<file path="src/rtl/pong_pkg.sv">
// Shared definitions for the Pong match controller.
//   - FSM state encodings (exposed on the state output for display/debug)
//   - playfield rows used for miss detection and the ball's centre position
//   - winner codes
package pong_pkg;

    typedef enum logic [2:0] {
        ST_IDLE  = 3'd0,
        ST_SERVE = 3'd1,
        ST_PLAY  = 3'd2,
        ST_POINT = 3'd3,
        ST_OVER  = 3'd4
    } state_t;

    localparam logic [5:0] TOP_ROW    = 6'd0;
    localparam logic [5:0] BOTTOM_ROW = 6'd63;

    // Where the ball block re-centres while ball_hold is high.
    localparam logic [6:0] BALL_X0 = 7'd64;
    localparam logic [5:0] BALL_Y0 = 6'd32;

    localparam logic [1:0] WIN_NONE = 2'd0;
    localparam logic [1:0] WIN_P1   = 2'd1;
    localparam logic [1:0] WIN_P2   = 2'd2;

    function automatic int max_int(input int a, input int b);
        return (a > b) ? a : b;
    endfunction

endpackage

</file>
<file path="src/rtl/pong_match_ctrl_if.sv">
// Match-controller signal bundle.
//   start     : start button level (synchronised, debounced)
//   ballY     : current ball row from the ball block
//   ball_hold : 1 = ball held at centre (drives the ball block's reset)
//   score1    : bottom-player score
//   score2    : top-player score
//   winner    : 0 none, 1 bottom player, 2 top player
//   state     : current FSM state
// master = the environment (button + ball block), slave = the controller.
interface pong_match_ctrl_if;
    logic       start;
    logic [5:0] ballY;
    logic       ball_hold;
    logic [3:0] score1;
    logic [3:0] score2;
    logic [1:0] winner;
    logic [2:0] state;

    modport master (
        output start, ballY,
        input  ball_hold, score1, score2, winner, state
    );

    modport slave (
        input  start, ballY,
        output ball_hold, score1, score2, winner, state
    );
endinterface

</file>
<file path="src/rtl/pause_timer.sv">
// Loadable down-counter used for the serve and post-point pauses.
//   clk, rst : clock, async active-high reset (count clears to 0)
//   load     : load count with load_val (takes priority over decrement)
//   load_val : value to load
//   done     : count == 0; the counter holds at zero
module pause_timer #(
    parameter int W = 4
) (
    input  logic         clk,
    input  logic         rst,
    input  logic         load,
    input  logic [W-1:0] load_val,
    output logic         done
);
    logic [W-1:0] count;

    always_ff @(posedge clk or posedge rst) begin
        if (rst)
            count <= '0;
        else if (load)
            count <= load_val;
        else if (count != '0)
            count <= count - 1'b1;
    end

    assign done = (count == '0);
endmodule

</file>
<file path="src/rtl/pong_match_ctrl.sv">
// Pong match sequencer: holds the ball at centre, releases it for a rally,
// detects misses at the top/bottom rows, keeps score and declares a winner.
//   clk, rst : system clock, async active-high reset
//   bus      : pong_match_ctrl_if.slave (start, ballY in; ball_hold,
//              score1, score2, winner, state out)
//
//   state | meaning
//   IDLE  | waiting for first start, ball held
//   SERVE | pre-serve pause, SERVE_CYC cycles, ball held
//   PLAY  | rally, ball released, misses scored
//   POINT | post-point pause, POINT_CYC cycles, ball held
//   OVER  | match won, scores frozen until next start
module pong_match_ctrl
    import pong_pkg::*;
#(
    parameter int CLK_HZ    = 10_000_000,
    parameter int SERVE_MS  = 1000,
    parameter int POINT_MS  = 500,
    parameter int WIN_SCORE = 7
) (
    input  logic               clk,
    input  logic               rst,
    pong_match_ctrl_if.slave   bus
);
    localparam int SERVE_CYC = CLK_HZ / 1000 * SERVE_MS;
    localparam int POINT_CYC = CLK_HZ / 1000 * POINT_MS;
    localparam int TW        = $clog2(max_int(SERVE_CYC, POINT_CYC) + 1);

    localparam logic [TW-1:0] SERVE_LOAD = TW'(SERVE_CYC - 1);
    localparam logic [TW-1:0] POINT_LOAD = TW'(POINT_CYC - 1);
    localparam logic [3:0]    WIN_VAL    = 4'(WIN_SCORE);

    state_t        state_q, state_n;
    logic          hold_q;
    logic [3:0]    score1_q, score1_n;
    logic [3:0]    score2_q, score2_n;
    logic [1:0]    winner_q, winner_n;
    logic          start_q;
    logic          start_pulse;
    logic          tmr_load;
    logic [TW-1:0] tmr_val;
    logic          tmr_done;

    assign start_pulse = bus.start & ~start_q;

    pause_timer #(.W(TW)) u_timer (
        .clk      (clk),
        .rst      (rst),
        .load     (tmr_load),
        .load_val (tmr_val),
        .done     (tmr_done)
    );

    always_ff @(posedge clk or posedge rst) begin
        if (rst) begin
            state_q  <= ST_IDLE;
            hold_q   <= 1'b1;
            score1_q <= '0;
            score2_q <= '0;
            winner_q <= WIN_NONE;
            start_q  <= 1'b0;
        end else begin
            state_q  <= state_n;
            // Registered from next state so the ball is released on the
            // very first PLAY cycle and held again on the first POINT cycle.
            hold_q   <= (state_n != ST_PLAY);
            score1_q <= score1_n;
            score2_q <= score2_n;
            winner_q <= winner_n;
            start_q  <= bus.start;
        end
    end

    always_comb begin
        state_n  = state_q;
        score1_n = score1_q;
        score2_n = score2_q;
        winner_n = winner_q;
        tmr_load = 1'b0;
        tmr_val  = SERVE_LOAD;

        case (state_q)
            ST_IDLE, ST_OVER: begin
                if (start_pulse) begin
                    score1_n = '0;
                    score2_n = '0;
                    winner_n = WIN_NONE;
                    tmr_load = 1'b1;
                    tmr_val  = SERVE_LOAD;
                    state_n  = ST_SERVE;
                end
            end
            ST_SERVE: begin
                if (tmr_done)
                    state_n = ST_PLAY;
            end
            ST_PLAY: begin
                // Top row checked first so an impossible both-rows code
                // still resolves deterministically.
                if (bus.ballY == TOP_ROW) begin
                    score1_n = score1_q + 4'd1;
                    if (score1_n == WIN_VAL) begin
                        winner_n = WIN_P1;
                        state_n  = ST_OVER;
                    end else begin
                        tmr_load = 1'b1;
                        tmr_val  = POINT_LOAD;
                        state_n  = ST_POINT;
                    end
                end else if (bus.ballY == BOTTOM_ROW) begin
                    score2_n = score2_q + 4'd1;
                    if (score2_n == WIN_VAL) begin
                        winner_n = WIN_P2;
                        state_n  = ST_OVER;
                    end else begin
                        tmr_load = 1'b1;
                        tmr_val  = POINT_LOAD;
                        state_n  = ST_POINT;
                    end
                end
            end
            ST_POINT: begin
                if (tmr_done) begin
                    tmr_load = 1'b1;
                    tmr_val  = SERVE_LOAD;
                    state_n  = ST_SERVE;
                end
            end
            default: state_n = ST_IDLE;
        endcase
    end

    assign bus.state     = state_q;
    assign bus.ball_hold = hold_q;
    assign bus.score1    = score1_q;
    assign bus.score2    = score2_q;
    assign bus.winner    = winner_q;
endmodule

</file>
<file path="src/flat_wrapper.sv">
// flat-port wrapper written by rule: the top's interface ports become plain ports
module pong_match_ctrl_flat import pong_pkg::*;
#(
    parameter int CLK_HZ    = 10_000_000,
    parameter int SERVE_MS  = 1000,
    parameter int POINT_MS  = 500,
    parameter int WIN_SCORE = 7
)
  (clk, rst, bus_start, bus_ballY, bus_ball_hold, bus_score1, bus_score2, bus_winner, bus_state);
  pong_match_ctrl_if bus_i ();
  input  logic clk;
  input  logic rst;
  input wire logic [$bits(bus_i.start)-1:0] bus_start;
  input wire logic [$bits(bus_i.ballY)-1:0] bus_ballY;
  output wire logic [$bits(bus_i.ball_hold)-1:0] bus_ball_hold;
  output wire logic [$bits(bus_i.score1)-1:0] bus_score1;
  output wire logic [$bits(bus_i.score2)-1:0] bus_score2;
  output wire logic [$bits(bus_i.winner)-1:0] bus_winner;
  output wire logic [$bits(bus_i.state)-1:0] bus_state;
  assign bus_i.start = bus_start;
  assign bus_i.ballY = bus_ballY;
  assign bus_ball_hold = bus_i.ball_hold;
  assign bus_score1 = bus_i.score1;
  assign bus_score2 = bus_i.score2;
  assign bus_winner = bus_i.winner;
  assign bus_state = bus_i.state;
  pong_match_ctrl #(.CLK_HZ(CLK_HZ), .SERVE_MS(SERVE_MS), .POINT_MS(POINT_MS), .WIN_SCORE(WIN_SCORE)) u_core (.clk(clk), .rst(rst), .bus(bus_i));
endmodule
</file>
<file path="config.mk">
export PLATFORM = asap7
export DESIGN_NAME = pong_match_ctrl_flat
export DESIGN_NICKNAME = d
export VERILOG_FILES = /design/src/rtl/pong_pkg.sv /design/src/rtl/pong_match_ctrl_if.sv /design/src/rtl/pause_timer.sv /design/src/rtl/pong_match_ctrl.sv /design/src/flat_wrapper.sv
export SDC_FILE = /design/constraint.sdc
export NUM_CORES = 1
export LEC_CHECK = 0
export BUFFER_PORTS_ARGS = -buffer_cell BUFx2_ASAP7_75t_R
export CORE_ASPECT_RATIO = 1.25
export CORE_MARGIN = 0.75
export CORE_UTILIZATION = 30
export CORNER = TC
export CTS_CLUSTER_DIAMETER = 30
export DETAILED_ROUTE_END_ITERATION = 10
export PLACE_DENSITY = 0.46
export SLEW_MARGIN = 20
export SYNTH_ARGS = -nofsm -noshare
export SYNTH_HDL_FRONTEND = slang
export SYNTH_SLANG_ARGS = --single-unit
</file>
<file path="constraint.sdc">
# times in ps, capacitances in fF
create_clock -name clk -period 413 [get_ports clk]
set_clock_uncertainty 15 [all_clocks]
set_input_delay 103.25 -clock clk [delete_from_list [all_inputs] [get_ports clk]]
set_output_delay 103.25 -clock clk [all_outputs]
set_load 2 [all_outputs]
</file>
# After elaboration in Yosys (flattened, before gate mapping)
# Cells that the tools add are included.
[totals]
register_bits = 39
inputBits = 9
out_inout_bits = 14
[op_classes]
add_sub_neg = 3
eq_ne = 15
mux = 34
n_bitwise = 2
reduce_logical = 10
[ops]
columns = ["operator", "count"]
rows = [
  ["two-way mux 24 bit", 7],
  ["logical NOT 24 bit", 1],
  ["nonzero test 24 bit", 1],
  ["subtractor 24 x 1 -> 24 bit (second input constant)", 1],
  ["two-way mux 3 bit", 7],
  ["two-way mux 4 bit", 4],
  ["case mux 4 bit (2 select lines)", 2],
  ["case mux 3 bit (4 select lines)", 1],
  ["two-way mux 2 bit", 5],
  ["adder 4 x 1 -> 4 bit (second input constant)", 2],
  ["equality test 4 x 3 -> 1 bit (second input constant)", 2],
  ["equality test 3 x 2 -> 1 bit (second input constant)", 2],
  ["equality test 6 bit (second input constant)", 1],
  ["logical NOT 6 bit", 1],
  ["two-way mux 1 bit", 6],
  ["!= test 2 x 1 -> 1 bit (second input constant)", 3],
  ["!= test 3 x 1 -> 1 bit (second input constant)", 2],
  ["AND reduction 5 bit", 1],
  ["case mux 2 bit (2 select lines)", 1],
  ["AND reduction 4 bit", 1],
  ["nonzero test 2 bit", 2],
  ["equality test 3 x 1 -> 1 bit (second input constant)", 1],
  ["equality test 3 bit (second input constant)", 1],
  ["logical NOT 3 bit", 1],
  ["8 further kinds", 8],
]

# Logic depth before layout (Yosys ltp)
# Gate-level depths: netlist (run 1).
[logic_depth]
ltp_word = 7
mapped_depth = 7
ltp_nobuf = 5

# Cells and area by module
# A second synthesis (run 1) with hierarchy kept.
[hier_totals]
hier_cells = 234
area_unflattened_um2 = 34.715
[modules_own_cells]
columns = ["mod", "instances", "cells_per_inst", "area_per_inst_um2", "seq_area_each_um2"]
rows = [
  ["pause_timer", 1, 135, 21.360, 9.098],
  ["pong_match_ctrl", 1, 99, 13.355, 5.686],
]

# Worst setup path before layout (run 1)
# OpenSTA, ideal clock, no wires.
[synth_timing]
path_kind = "input to register"
from = "input port bus_ballY[3]"
to = "register u_core.u_timer.count[21]"
setup_time_ps = 19.7
arrival_time_ps = 311.5
required_ps = 378.3
path_slack_ps = 66.8
stages = 6
cell_sequence = "AND4x2 AND5x2 OA31x2 OR2x2 BUFx3 AND3x2"
[synth_via]
elab_chain_len = 5
elab_cells_between_ends = 10
[synth_lines]
columns = ["item", "line_no", "source"]
rows = [
  ["start, declared", "flat_wrapper.sv:14", "input wire logic [$bits(bus_i.ballY)-1:0] bus_ballY;"],
  ["equality test 6 bit", "pong_match_ctrl.sv:110", "end else if (bus.ballY == BOTTOM_ROW) begin"],
  ["two-way mux 1 bit or two-way mux 24 bit (tied branches)", "pong_match_ctrl.sv:110", ""],
  ["two-way mux 1 bit or two-way mux 24 bit (tied branches)", "pong_match_ctrl.sv:100", "if (bus.ballY == TOP_ROW) begin"],
  ["case mux 1 bit (3 select lines) or two-way mux 24 bit (tied branches)", "--", ""],
  ["two-way mux 24 bit or nonzero test 2 bit (tied branches)", "--", ""],
  ["end signal, assigned", "pause_timer.sv:21", "count <= load_val;"],
  ["end signal, assigned", "pause_timer.sv:23", "count <= count - 1'b1;"],
  ["end, declared", "pause_timer.sv:15", "logic [W-1:0] count;"],
]
# Several ways; a longest one is shown, not always the timed one.
# A chain may end at the register's enable or synchronous reset.

# Final worst setup path (run 1)
[layout_timing]
from = "register u_core.u_timer.count[12]"
to = "register u_core.u_timer.count[6]"
[layout_via]
elab_chain_len = 4
elab_cells_between_ends = 6
[layout_lines]
columns = ["item", "line_no", "source"]
rows = [
  ["logical NOT 24 bit", "pause_timer.sv:26", "assign done = (count == '0);"],
  ["two-way mux 1 bit", "pong_match_ctrl.sv:123", "if (tmr_done) begin"],
  ["case mux 1 bit (3 select lines)", "pong_match_ctrl.sv:82", "case (state_q)"],
  ["two-way mux 24 bit or nonzero test 2 bit (tied branches)", "--", ""],
]
# Several ways; a longest one is shown, not always the timed one.

==> metrics.yaml, run 1 <==
status:
  status: "finished clean"
critical_path:
  path_class: "reg -> reg"
  critPathTopFamily: "simple AND/OR/NAND/NOR gates"
  crit_path_top_delay_cell: "DFFASRHQNx1"
  crit_path_end_kind: "flop"
  path_buf_inv: 0
  cp_data_required_time_ps: 449
  cp_data_arrival_time_ps: 377
  critPathMaxStageDelay_ps: 78
  critPathMaxFanout: 12
  start_kind: "flop"
  crit_chain: "AND3x1, AND5x2, NAND2x1, OR3x1, OA211x2"
floorplan:
  ioPinCount: 23
  die_x_um: 11.3
  coreArea_um2: 119
  start_util: 0.303
  die_h_um: 13.7
  placementRows: 45
  die_area_um2: 155
cts:
  ctsLongestPathBuffers: 2
  insertion_delay_ps: 57
  cts_resized: 0
  hold_buffers: 0
  cts.sinks: 39
  clk_pin_slew_ps: 24
  cts_setup_buffers: 0
  cts_tree: "built"
  htreeDepth: 2
  cts_inserted_buffers: 5
  cts-root-buf: "BUFx4"
global_route:
  grt_pass1_wl_um: 1160
  grt_overflow: 0
  grt_max_degree: 20
  grt_use_total: 0.0605
  grt_pass1_vias: 2271
timing:
  finalCriticalPeriod_ps: 341
  timing.final.hold_violations: 0
  setup_tns_ps: 0
  setup-violations-final: 0
  relSlewSlack: 0.627
  rsz0062_at_grt: "no"
  tightest_slew_ps: 119
  fmax_mhz: 2930
  fin_crit_sh: 0.826
  maxSlewViolCount: 0
routing:
  drtIter0Drc: 47
  wl_per_cell_um: 1.92
  ant_nets: 0
  wl_um: 732
  first_pass_iters: 3
  drc: 0
  vias: 2394
  viasPerCell: 6.27
pwr:
  power_leakage_nw: 33.7
  ir_drop_uv: 2340
  total_power_mw: 0.249
  power_density_nw_per_um2: 5850
synth:
  ys_seq_area_frac: 0.411
  netlist_instances: 228
  syn_area_um2: 36.0
  yosys_warnings: 1
  syn_avg_cell_area_um2: 0.158
  synth_seq_cells: 39
  ys_types: 40
layout:
  layout-drive-gt1-share: 0.394
  synthToLayoutAreaGrowth_pct: 18.0
  finalNetCount: 300
  diodes: 0
placed_design:
  routabilityCongestion: 0.532
  dp_hpwl_um: 539
  port-buffer-count: 22
job:
  max_cap_viol_count: 0
min_path:
  hold_path_class: "in -> reg"
-- flip-flops by register name, summed over array words and instances, names as in the netlist --
| name | cells |
|---|---|
| u_core.start_q | 1 |
| u_core.bus.score2 | 4 |
| u_core.bus.winner | 2 |
| u_core.bus.state | 3 |
| u_core.bus.ball_hold | 1 |
| u_core.bus.score1 | 4 |
| u_core.u_timer.count | 24 |
-- synth_stat cells, drive strengths merged --
cell type	instances	share of area
XOR2	2	0.0089
NAND3	1	0.0045
AO221	1	0.0041
AOI211	1	0.0049
OAI21	4	0.013
AO21	11	0.027
NOR3	1	0.0045
OR4	3	0.0085
OAI22	2	0.0081
NAND2	16	0.039
AO32	1	0.0032
INV	19	0.024
TIEHI	1	0.0012
OR5	1	0.0032
DFFASRHQN	39	0.41
AO22	1	0.0041
OA211	11	0.036
NOR2	7	0.017
OA33	1	0.0041
XNOR2	15	0.067
AOI21	5	0.016
AND3	15	0.037
AO211	3	0.019
OA21	2	0.0057
OR3	4	0.0097
AO31	1	0.0065
AND5	6	0.044
BUF	8	0.019
AND2	18	0.044
OA31	8	0.049
OA22	1	0.0041
OR2	6	0.015
AND4	13	0.039
-- stage by stage --
step	util	setup slack [ps]	area (um^2)	hold WS, ps	cells
final	0.358	72.1	42.5	32.3	382
after global routing	0.358	63.0	42.5	28.7	382
after CTS	0.358	69.9	42.5	31.0	382
after detailed placement	0.350	38.8	41.5	41.7	374
after global placement	0.350	41.0	41.5	42.9	374
after floorplan	-	66.8	37.6	40.1	266
-- power by group --
group / internal [mW] / switching (mW) / total, mW
Sequential: 0.101 / 0.0176 / 0.118
Clock: 0.0404 / 0.0369 / 0.0773
Combinational: 0.0319 / 0.0211 / 0.0530
-- path summary, 6_finish.rpt --
path	from	endpoint	slack, ps	cells past startpoint
max	u_core.u_timer.count[12]$_DFFE_PP0P_	u_core.u_timer.count[6]$_DFFE_PP0P_	72	5
max reg2reg	u_core.u_timer.count[12]$_DFFE_PP0P_	u_core.u_timer.count[6]$_DFFE_PP0P_	72	5
min	bus_start	u_core.start_q$_DFF_PP0_	32	1
min reg2reg	u_core.bus.winner[1]$_DFFE_PP0P_	u_core.bus.winner[1]$_DFFE_PP0P_	42	1
min in group asynchronous	rst	u_core.bus.score1[1]$_DFFE_PP0P_	54	2
max in group asynchronous	rst	u_core.u_timer.count[6]$_DFFE_PP0P_	240	3
-- cell type report --
| class | instances | area [um^2] |
|---|---|---|
| Tie cell | 39 | 1.71 |
| Multi-Input combinational cell | 161 | 19.6 |
| Clock buffer | 8 | 0.933 |
| Timing Repair Buffer | 26 | 1.95 |
| Tap cell | 90 | 2.62 |
| Fill cell | 595 | 76.3 |
| Sequential cell | 39 | 14.8 |
| Inverter | 19 | 0.846 |
-- cells by family (layout without fill, tap and decap cells) --
group	Yosys count	in the layout	share of synthesized area
AND/OR/NAND/NOR	91	91	0.265
AO/OA/AOI/OAI	53	53	0.204
flip-flops	39	39	0.411
buffers and inverters	27	53	0.0429
XOR/XNOR	17	17	0.0762
other	1	39	0.00122
-- layer usage --
metal	track usage	wire [um]	share of wire	up-vias
M1	-	-	-	902
M2	0.133	289	0.39	1378
M3	0.127	388	0.53	103
M4	0.0173	43	0.059	11
M5	0.0147	11	0.015	0
M6	0	0	0	0
M7	0	0	0	-
-- layout by cell type (no fill, tap or decap), types with 6 or more instances in the layout --
cell type    count
AND2x2          18
AND3x1          14
AND4x1           7
AND4x2           6
AO21x1          11
BUFx2           23
DFFASRHQNx1     39
INVx1           18
NAND2x1         16
NOR2x1           7
OA211x2         11
OA31x2           8
OR2x2            6
TIEHIx1         39
XNOR2x2         14
No activity file was read; power rests on OpenSTA's default activity.
==> run 2: changes to the inputs <==
==> constraint.sdc (replaced) <==
# times in ps, capacitances in fF
create_clock -name clk -period 330 [get_ports clk]
set_clock_uncertainty 15 [all_clocks]
set_input_delay 82.5 -clock clk [delete_from_list [all_inputs] [get_ports clk]]
set_output_delay 82.5 -clock clk [all_outputs]
set_load 2 [all_outputs]
==> run 2 against run 1 <==
Register-to-register slack got worse by 59 ps. Final cell count increased by 6.8%. Die area unchanged. Flip-flop and latch count unchanged. Sequential power increased by 21%. Utilization increased by 2.0 points. Critical path type is now reg -> out. Hold slack got worse by 21 ps. Total power increased by 30%. Via count increased by 3.3%. Sequential share of layout area decreased by 1.8 points.
==> metrics.yaml, run 2 (synthesis results as in run 1) <==
status:
  status: "finished clean"
critical_path:
  cp_data_required_time_ps: 233
  critPathMaxFanout: 6
  crit_chain: "INVx1, BUFx3, BUFx2"
  reg2reg_to: "u_core.u_timer.count[3]$_DFFE_PP0P_"
  critPathMaxStageDelay_ps: 84
  r2r-start: "u_core.u_timer.count[9]$_DFFE_PP0P_"
  crit_cells: 3
  critPathTopFamily: "buffers and inverters"
  rrSetupSlack_ps: 13
  start_kind: "flop"
  cp_data_arrival_time_ps: 225
  crit_path_end_kind: "primary output"
  crit_path_top_delay_cell: "DFFASRHQNx1"
  path_buf_inv: 3
  critical_path.startpoint: "u_core.bus.state[1]$_DFF_PP0_"
  crit_path_end: "bus_state[1]"
  r2r_cells: 5
  path_class: "reg -> out"
cts:
  cts_inserted_buffers: 5
  cts_tree: "built"
  htreeDepth: 2
  cts-root-buf: "BUFx4"
  hold_buffers: 0
  cts_setup_buffers: 0
  insertion_delay_ps: 57
  ctsLongestPathBuffers: 2
  clk_pin_slew_ps: 23
  cts.sinks: 39
  cts_resized: 0
routing:
  vias: 2473
  drt-m2-wl_um: 296
  wl_per_cell_um: 1.84
  drc: 0
  wl_um: 749
  wl_m3_um: 407
  ant_nets: 0
  m4WireLength_um: 35
  drtIter0Drc: 64
  viasPerCell: 6.06
  first_pass_iters: 3
timing:
  hold_ws_ps: 11.5
  maxSlewViolCount: 0
  fin_crit_sh: 0.979
  timing.final.hold_violations: 0
  fmax_mhz: 3100
  setup-violations-final: 0
  rsz0062_at_grt: "no"
  finalCriticalPeriod_ps: 323
  relSlewSlack: 0.710
  tightest_slew_ps: 92.7
  setup_tns_ps: 0
pwr:
  ir_drop_uv: 2330
  p_sw_mw: 0.0975
  power_frac_comb: 0.261
  total_power_mw: 0.324
  p_seq_frac: 0.441
  power_density_nw_per_um2: 7220
  power_frac_clock: 0.298
  power_leakage_nw: 38.9
  power.internal_mw: 0.226
  switching_share: 0.301
layout:
  diodes: 0
  finalNetCount: 327
  largest_register_ffs: 24
  synthToLayoutAreaGrowth_pct: 24.6
  final_cell_mix: "DFFASRHQNx1 (39), TIEHIx1 (39), BUFx3 (30)"
  final_core_util: 0.378
  layout-drive-gt1-share: 0.443
  fin_area_um2: 44.8
  top_register: "u_core.u_timer.count"
placed_design:
  dp_hpwl_um: 574
  routabilityCongestion: 0.537
  placed_area_um2: 43.9
  port-buffer-count: 22
global_route:
  grt_use_total: 0.0629
  grt_pass1_wl_um: 1220
  grt_overflow: 0
  grt_max_degree: 25
  grt_pass1_vias: 2469
floorplan:
  coreArea_um2: 119
  ioPinCount: 23
  die_x_um: 11.3
  placementRows: 45
  die_h_um: 13.7
  start_util: 0.303
  die_area_um2: 155
job:
  max_cap_viol_count: 0
min_path:
  hold_path_class: "in -> reg"
## run 2: cell types whose count changed in the layout (fill, tap and decap cells not counted), sizes merged
cell,change
BUF,+26
## run 2: layout make-up
type                            instances  area, um^2
Inverter                               19       0.846
Tie cell                               39        1.71
Sequential cell                        39        14.8
Tap cell                               90        2.62
Clock buffer                            7       0.889
Timing Repair Buffer                   53        4.37
Fill cell                             614        73.9
Multi-Input combinational cell        161        19.6
## run 2: power groups by stage
stage / clock network, mW / registers (mW) / logic [mW]
2_1_floorplan: 0 / 0.148 / 0.0604
3_3_place_gp: 0 / 0.147 / 0.0831
3_5_place_dp: 0 / 0.147 / 0.0828
4_1_cts: 0.0977 / 0.144 / 0.0832
5_1_grt: 0.102 / 0.145 / 0.0887
6_report: 0.0965 / 0.143 / 0.0846
## run 2: metal layers
| metal | vias up | part of all wire | track usage |
|---|---|---|---|
| M1 | 955 | - | - |
| M6 | 0 | 0 | 0 |
| M7 | - | 0 | 0 |
| M5 | 0 | 0.013 | 0.0134 |
| M2 | 1445 | 0.40 | 0.137 |
| M4 | 12 | 0.047 | 0.0183 |
| M3 | 61 | 0.54 | 0.135 |
## run 2: worst min path at each step
| stage | startpoint | end | slack (ps) | cells after the start |
|---|---|---|---|---|
| after floorplan | u_core.bus.winner[1]$_DFFE_PP0P_ | u_core.bus.winner[1]$_DFFE_PP0P_ | 40 | 1 |
| after global placement | u_core.bus.winner[1]$_DFFE_PP0P_ | u_core.bus.winner[1]$_DFFE_PP0P_ | 42 | 1 |
| after detailed placement | u_core.bus.winner[1]$_DFFE_PP0P_ | u_core.bus.winner[1]$_DFFE_PP0P_ | 43 | 1 |
| after CTS | bus_start | u_core.start_q$_DFF_PP0_ | 10 | 1 |
| after global routing | bus_start | u_core.start_q$_DFF_PP0_ | 9 | 1 |
| final | bus_start | u_core.start_q$_DFF_PP0_ | 12 | 1 |
## run 2: worst register-to-register path, delay by kind of cell (launching register included)
family          cells  stage delay [ps]
flops               1               69
simple gates        3              158
compound gates      2               70
## run 2: per-stage QoR
stage,setup slack (ps),instances
floorplan,4.51,266
global placement,0.784,400
detailed placement,-1.14,400
CTS,7.59,407
global route,1.15,408
finish,7.07,408
==> run 3: changes to the inputs <==
--- a/config.mk
+++ b/config.mk
@@ -5,6 +5,7 @@
 export SDC_FILE = /design/constraint.sdc
 export NUM_CORES = 1
 export LEC_CHECK = 0
+export ABC_AREA = 1
 export BUFFER_PORTS_ARGS = -buffer_cell BUFx2_ASAP7_75t_R
 export CORE_ASPECT_RATIO = 1.25
 export CORE_MARGIN = 0.75
==> run 3 against run 2 <==
Sequential power grew 55%. Maximum frequency grew 3.2%. Final cell count is 2.7% higher. Hold slack worse by 1.4 ps. Largest power group is now combinational logic. Wire length is 15% lower. Clock power shrank 3.7%. Via count decreased by 8.7%. Synthesized cell count up 7.5%. Die area fell by 2.6%. Register-to-register slack better by 4 ps. Global-route usage is 0.54 points lower. Flip-flop and latch count unchanged. Critical endpoint is now u_core.u_timer.count[4]$_DFFE_PP0P_.
==> metrics.yaml, run 3 <==
status:
  status: "finished clean"
timing:
  rsz0062_at_grt: "no"
  relSlewSlack: 0.726
  worst_slack_ps: 17.1
  setup-violations-final: 0
  finalCriticalPeriod_ps: 313
  hold_ws_ps: 10.1
  fmax_mhz: 3200
  maxSlewViolCount: 0
  fin_crit_sh: 0.948
  setup_tns_ps: 0
  timing.final.hold_violations: 0
  tightest_slew_ps: 87.7
placed_design:
  routabilityCongestion: 0.516
  numPlacedInstances: 409
  port-buffer-count: 22
  dp_hpwl_um: 501
  place_ws_ps: -3.06
critical_path:
  crit_path_end_kind: "flop"
  rrSetupSlack_ps: 17
  critPathMaxStageDelay_ps: 72
  r2r-start: "u_core.u_timer.count[0]$_DFFE_PP0P_"
  cp_data_required_time_ps: 351
  reg2reg_to: "u_core.u_timer.count[4]$_DFFE_PP0P_"
  crit_path_top_delay_cell: "DFFASRHQNx1"
  cp_data_arrival_time_ps: 334
  critPathMaxFanout: 13
  path_class: "reg -> reg"
  crit_top_cell: "NAND2x2"
  start_kind: "flop"
  crit_chain: "NAND2x2, NOR2x2, NAND2x2, NOR2x2, NAND2x2, BUFx3, NOR3x2, AOI21x1"
  r2r_cells: 8
floorplan:
  die_x_um: 11.2
  die_area_um2: 151
  ioPinCount: 23
  coreArea_um2: 114
  die_h_um: 13.6
  start_util: 0.306
  placementRows: 44
synth:
  synth_seq_cells: 39
  ys_types: 28
  ys_seq_area_frac: 0.423
  syn_avg_cell_area_um2: 0.143
  yosys-top-cells-area: "DFFASRHQNx1 (42%), AOI21x1 (8.3%), XOR2x2 (6.9%)"
  yosysTopAreaCell: "DFFASRHQNx1"
  synth_top_area_frac: 0.423
  synthArstFlopShare: 1.00
  yosys_warnings: 1
  synthTopCellsByCount: "DFFASRHQNx1 (39), INVx1 (31), NAND2x1 (26)"
  netlist_instances: 245
  synthFlopType: "DFFASRHQNx1"
  syn_area_um2: 34.9
  synth.most_common_cell: "DFFASRHQNx1"
layout:
  fillerInstances: 596
  diodes: 0
  largest_register_ffs: 24
  top_register: "u_core.u_timer.count"
  final_core_util: 0.379
  final_cells: 419
  final_cell_mix: "DFFASRHQNx1 (39), TIEHIx1 (39), INVx1 (31)"
  multi_input_area_um2: 18.1
  finalNetCount: 339
  layout-drive-gt1-share: 0.329
  regArea_um2: 14.8
  synthToLayoutAreaGrowth_pct: 23.8
cts:
  cts.sinks: 39
  cts-root-buf: "BUFx4"
  ctsLongestPathBuffers: 2
  cts_tree: "built"
  clk_pin_slew_ps: 24
  htreeDepth: 2
  hold_buffers: 0
  cts_inserted_buffers: 5
  insertion_delay_ps: 57
routing:
  drtIter0Drc: 16
  vias: 2259
  drc: 0
  ant_nets: 0
  wl_per_cell_um: 1.53
  wl_um: 639
  viasPerCell: 5.39
  first_pass_iters: 2
min_path:
  min_from: "bus_start"
  hold_path_end: "u_core.start_q$_DFF_PP0_"
  min_path_cells: 1
  hold_path_class: "in -> reg"
pwr:
  ir_drop_uv: 2420
  power_leakage_nw: 32.3
  power_density_nw_per_um2: 14500
global_route:
  grt_max_degree: 22
  grt_use_total: 0.0575
  grt_pass1_vias: 2278
  grt_overflow: 0
  grt_pass1_wl_um: 1080
job:
  max_cap_viol_count: 0
run 3: cell count changes after synthesis, sizes merged, moves of 13 or more:
cell / before / now
NOR2: 7 / 27
XOR2: 2 / 15
INV: 19 / 40
XNOR2: 15 / 1
NAND2: 16 / 32
AOI21: 5 / 25
run 3: cell families after synthesis:
logic type             count (synthesis)  share of synthesized area
AO/OA/AOI/OAI                         50                      0.158
flip-flops                            39                      0.423
other                                  1                    0.00125
XOR/XNOR                              16                     0.0735
AND/OR/NAND/NOR                       98                      0.285
buffers and inverters                 41                     0.0584
run 3: power by group:
part / switching, mW / leakage, nW / internal, mW
clock network: 0.0468 / 1.04 / 0.0460
registers: 0.0381 / 6.59 / 0.183
logic: 0.172 / 24.7 / 0.141
run 3: how the worst max path moves through the flow:
stage	startpoint	to	slack (ps)	cells past startpoint
finish	u_core.u_timer.count[0]$_DFFE_PP0P_	u_core.u_timer.count[4]$_DFFE_PP0P_	17	8
global route	u_core.bus.score2[2]$_DFFE_PP0P_	u_core.u_timer.count[14]$_DFFE_PP0P_	1	9
CTS	u_core.u_timer.count[1]$_DFFE_PP0P_	u_core.u_timer.count[7]$_DFFE_PP0P_	5	9
detailed placement	bus_ballY[0]	u_core.u_timer.count[1]$_DFFE_PP0P_	-3	9
global placement	bus_ballY[0]	u_core.u_timer.count[22]$_DFFE_PP0P_	-2	10
floorplan	bus_ballY[0]	u_core.u_timer.count[0]$_DFFE_PP0P_	3	8
run 3: what timing repair did:
action | CTS | global route
setup endpoints to repair | 5 | 5
setup buffers | 1 | 1
resized for setup | 0 | 1
run 3: routing by layer:
layer	global-route usage	share of wire	wire length, um
M7	0	0	0
M2	0.109	0.38	240
M4	0.0180	0.047	30
M5	0.0181	0.023	15
M3	0.131	0.55	353
M6	0	0	0
run 3: final cells by class:
type	instances	share of cell area
clock buffers	8	0.0199
inverters	40	0.0438
flip-flops and latches	39	0.342
multi-input cells	164	0.419
tie cells	39	0.0394
well taps	88	0.0593
repair buffers	41	0.0768
run 3: metrics by stage:
stage	instance area, um^2	total power, mW
CTS	43.1	0.628
floorplan	36.6	0.467
finish	43.3	0.626
detailed placement	42.2	0.533
global route	43.3	0.655
global placement	42.2	0.533
run 3: worst max-delay path, delay by kind of cell (launching register included):
| kind | cells | cell delay [ps] |
|---|---|---|
| DFF | 1 | 72 |
| and+or+nand+nor | 6 | 151 |
| buffers and inverters | 1 | 26 |
| AOI/OAI and AO/OA | 1 | 23 |
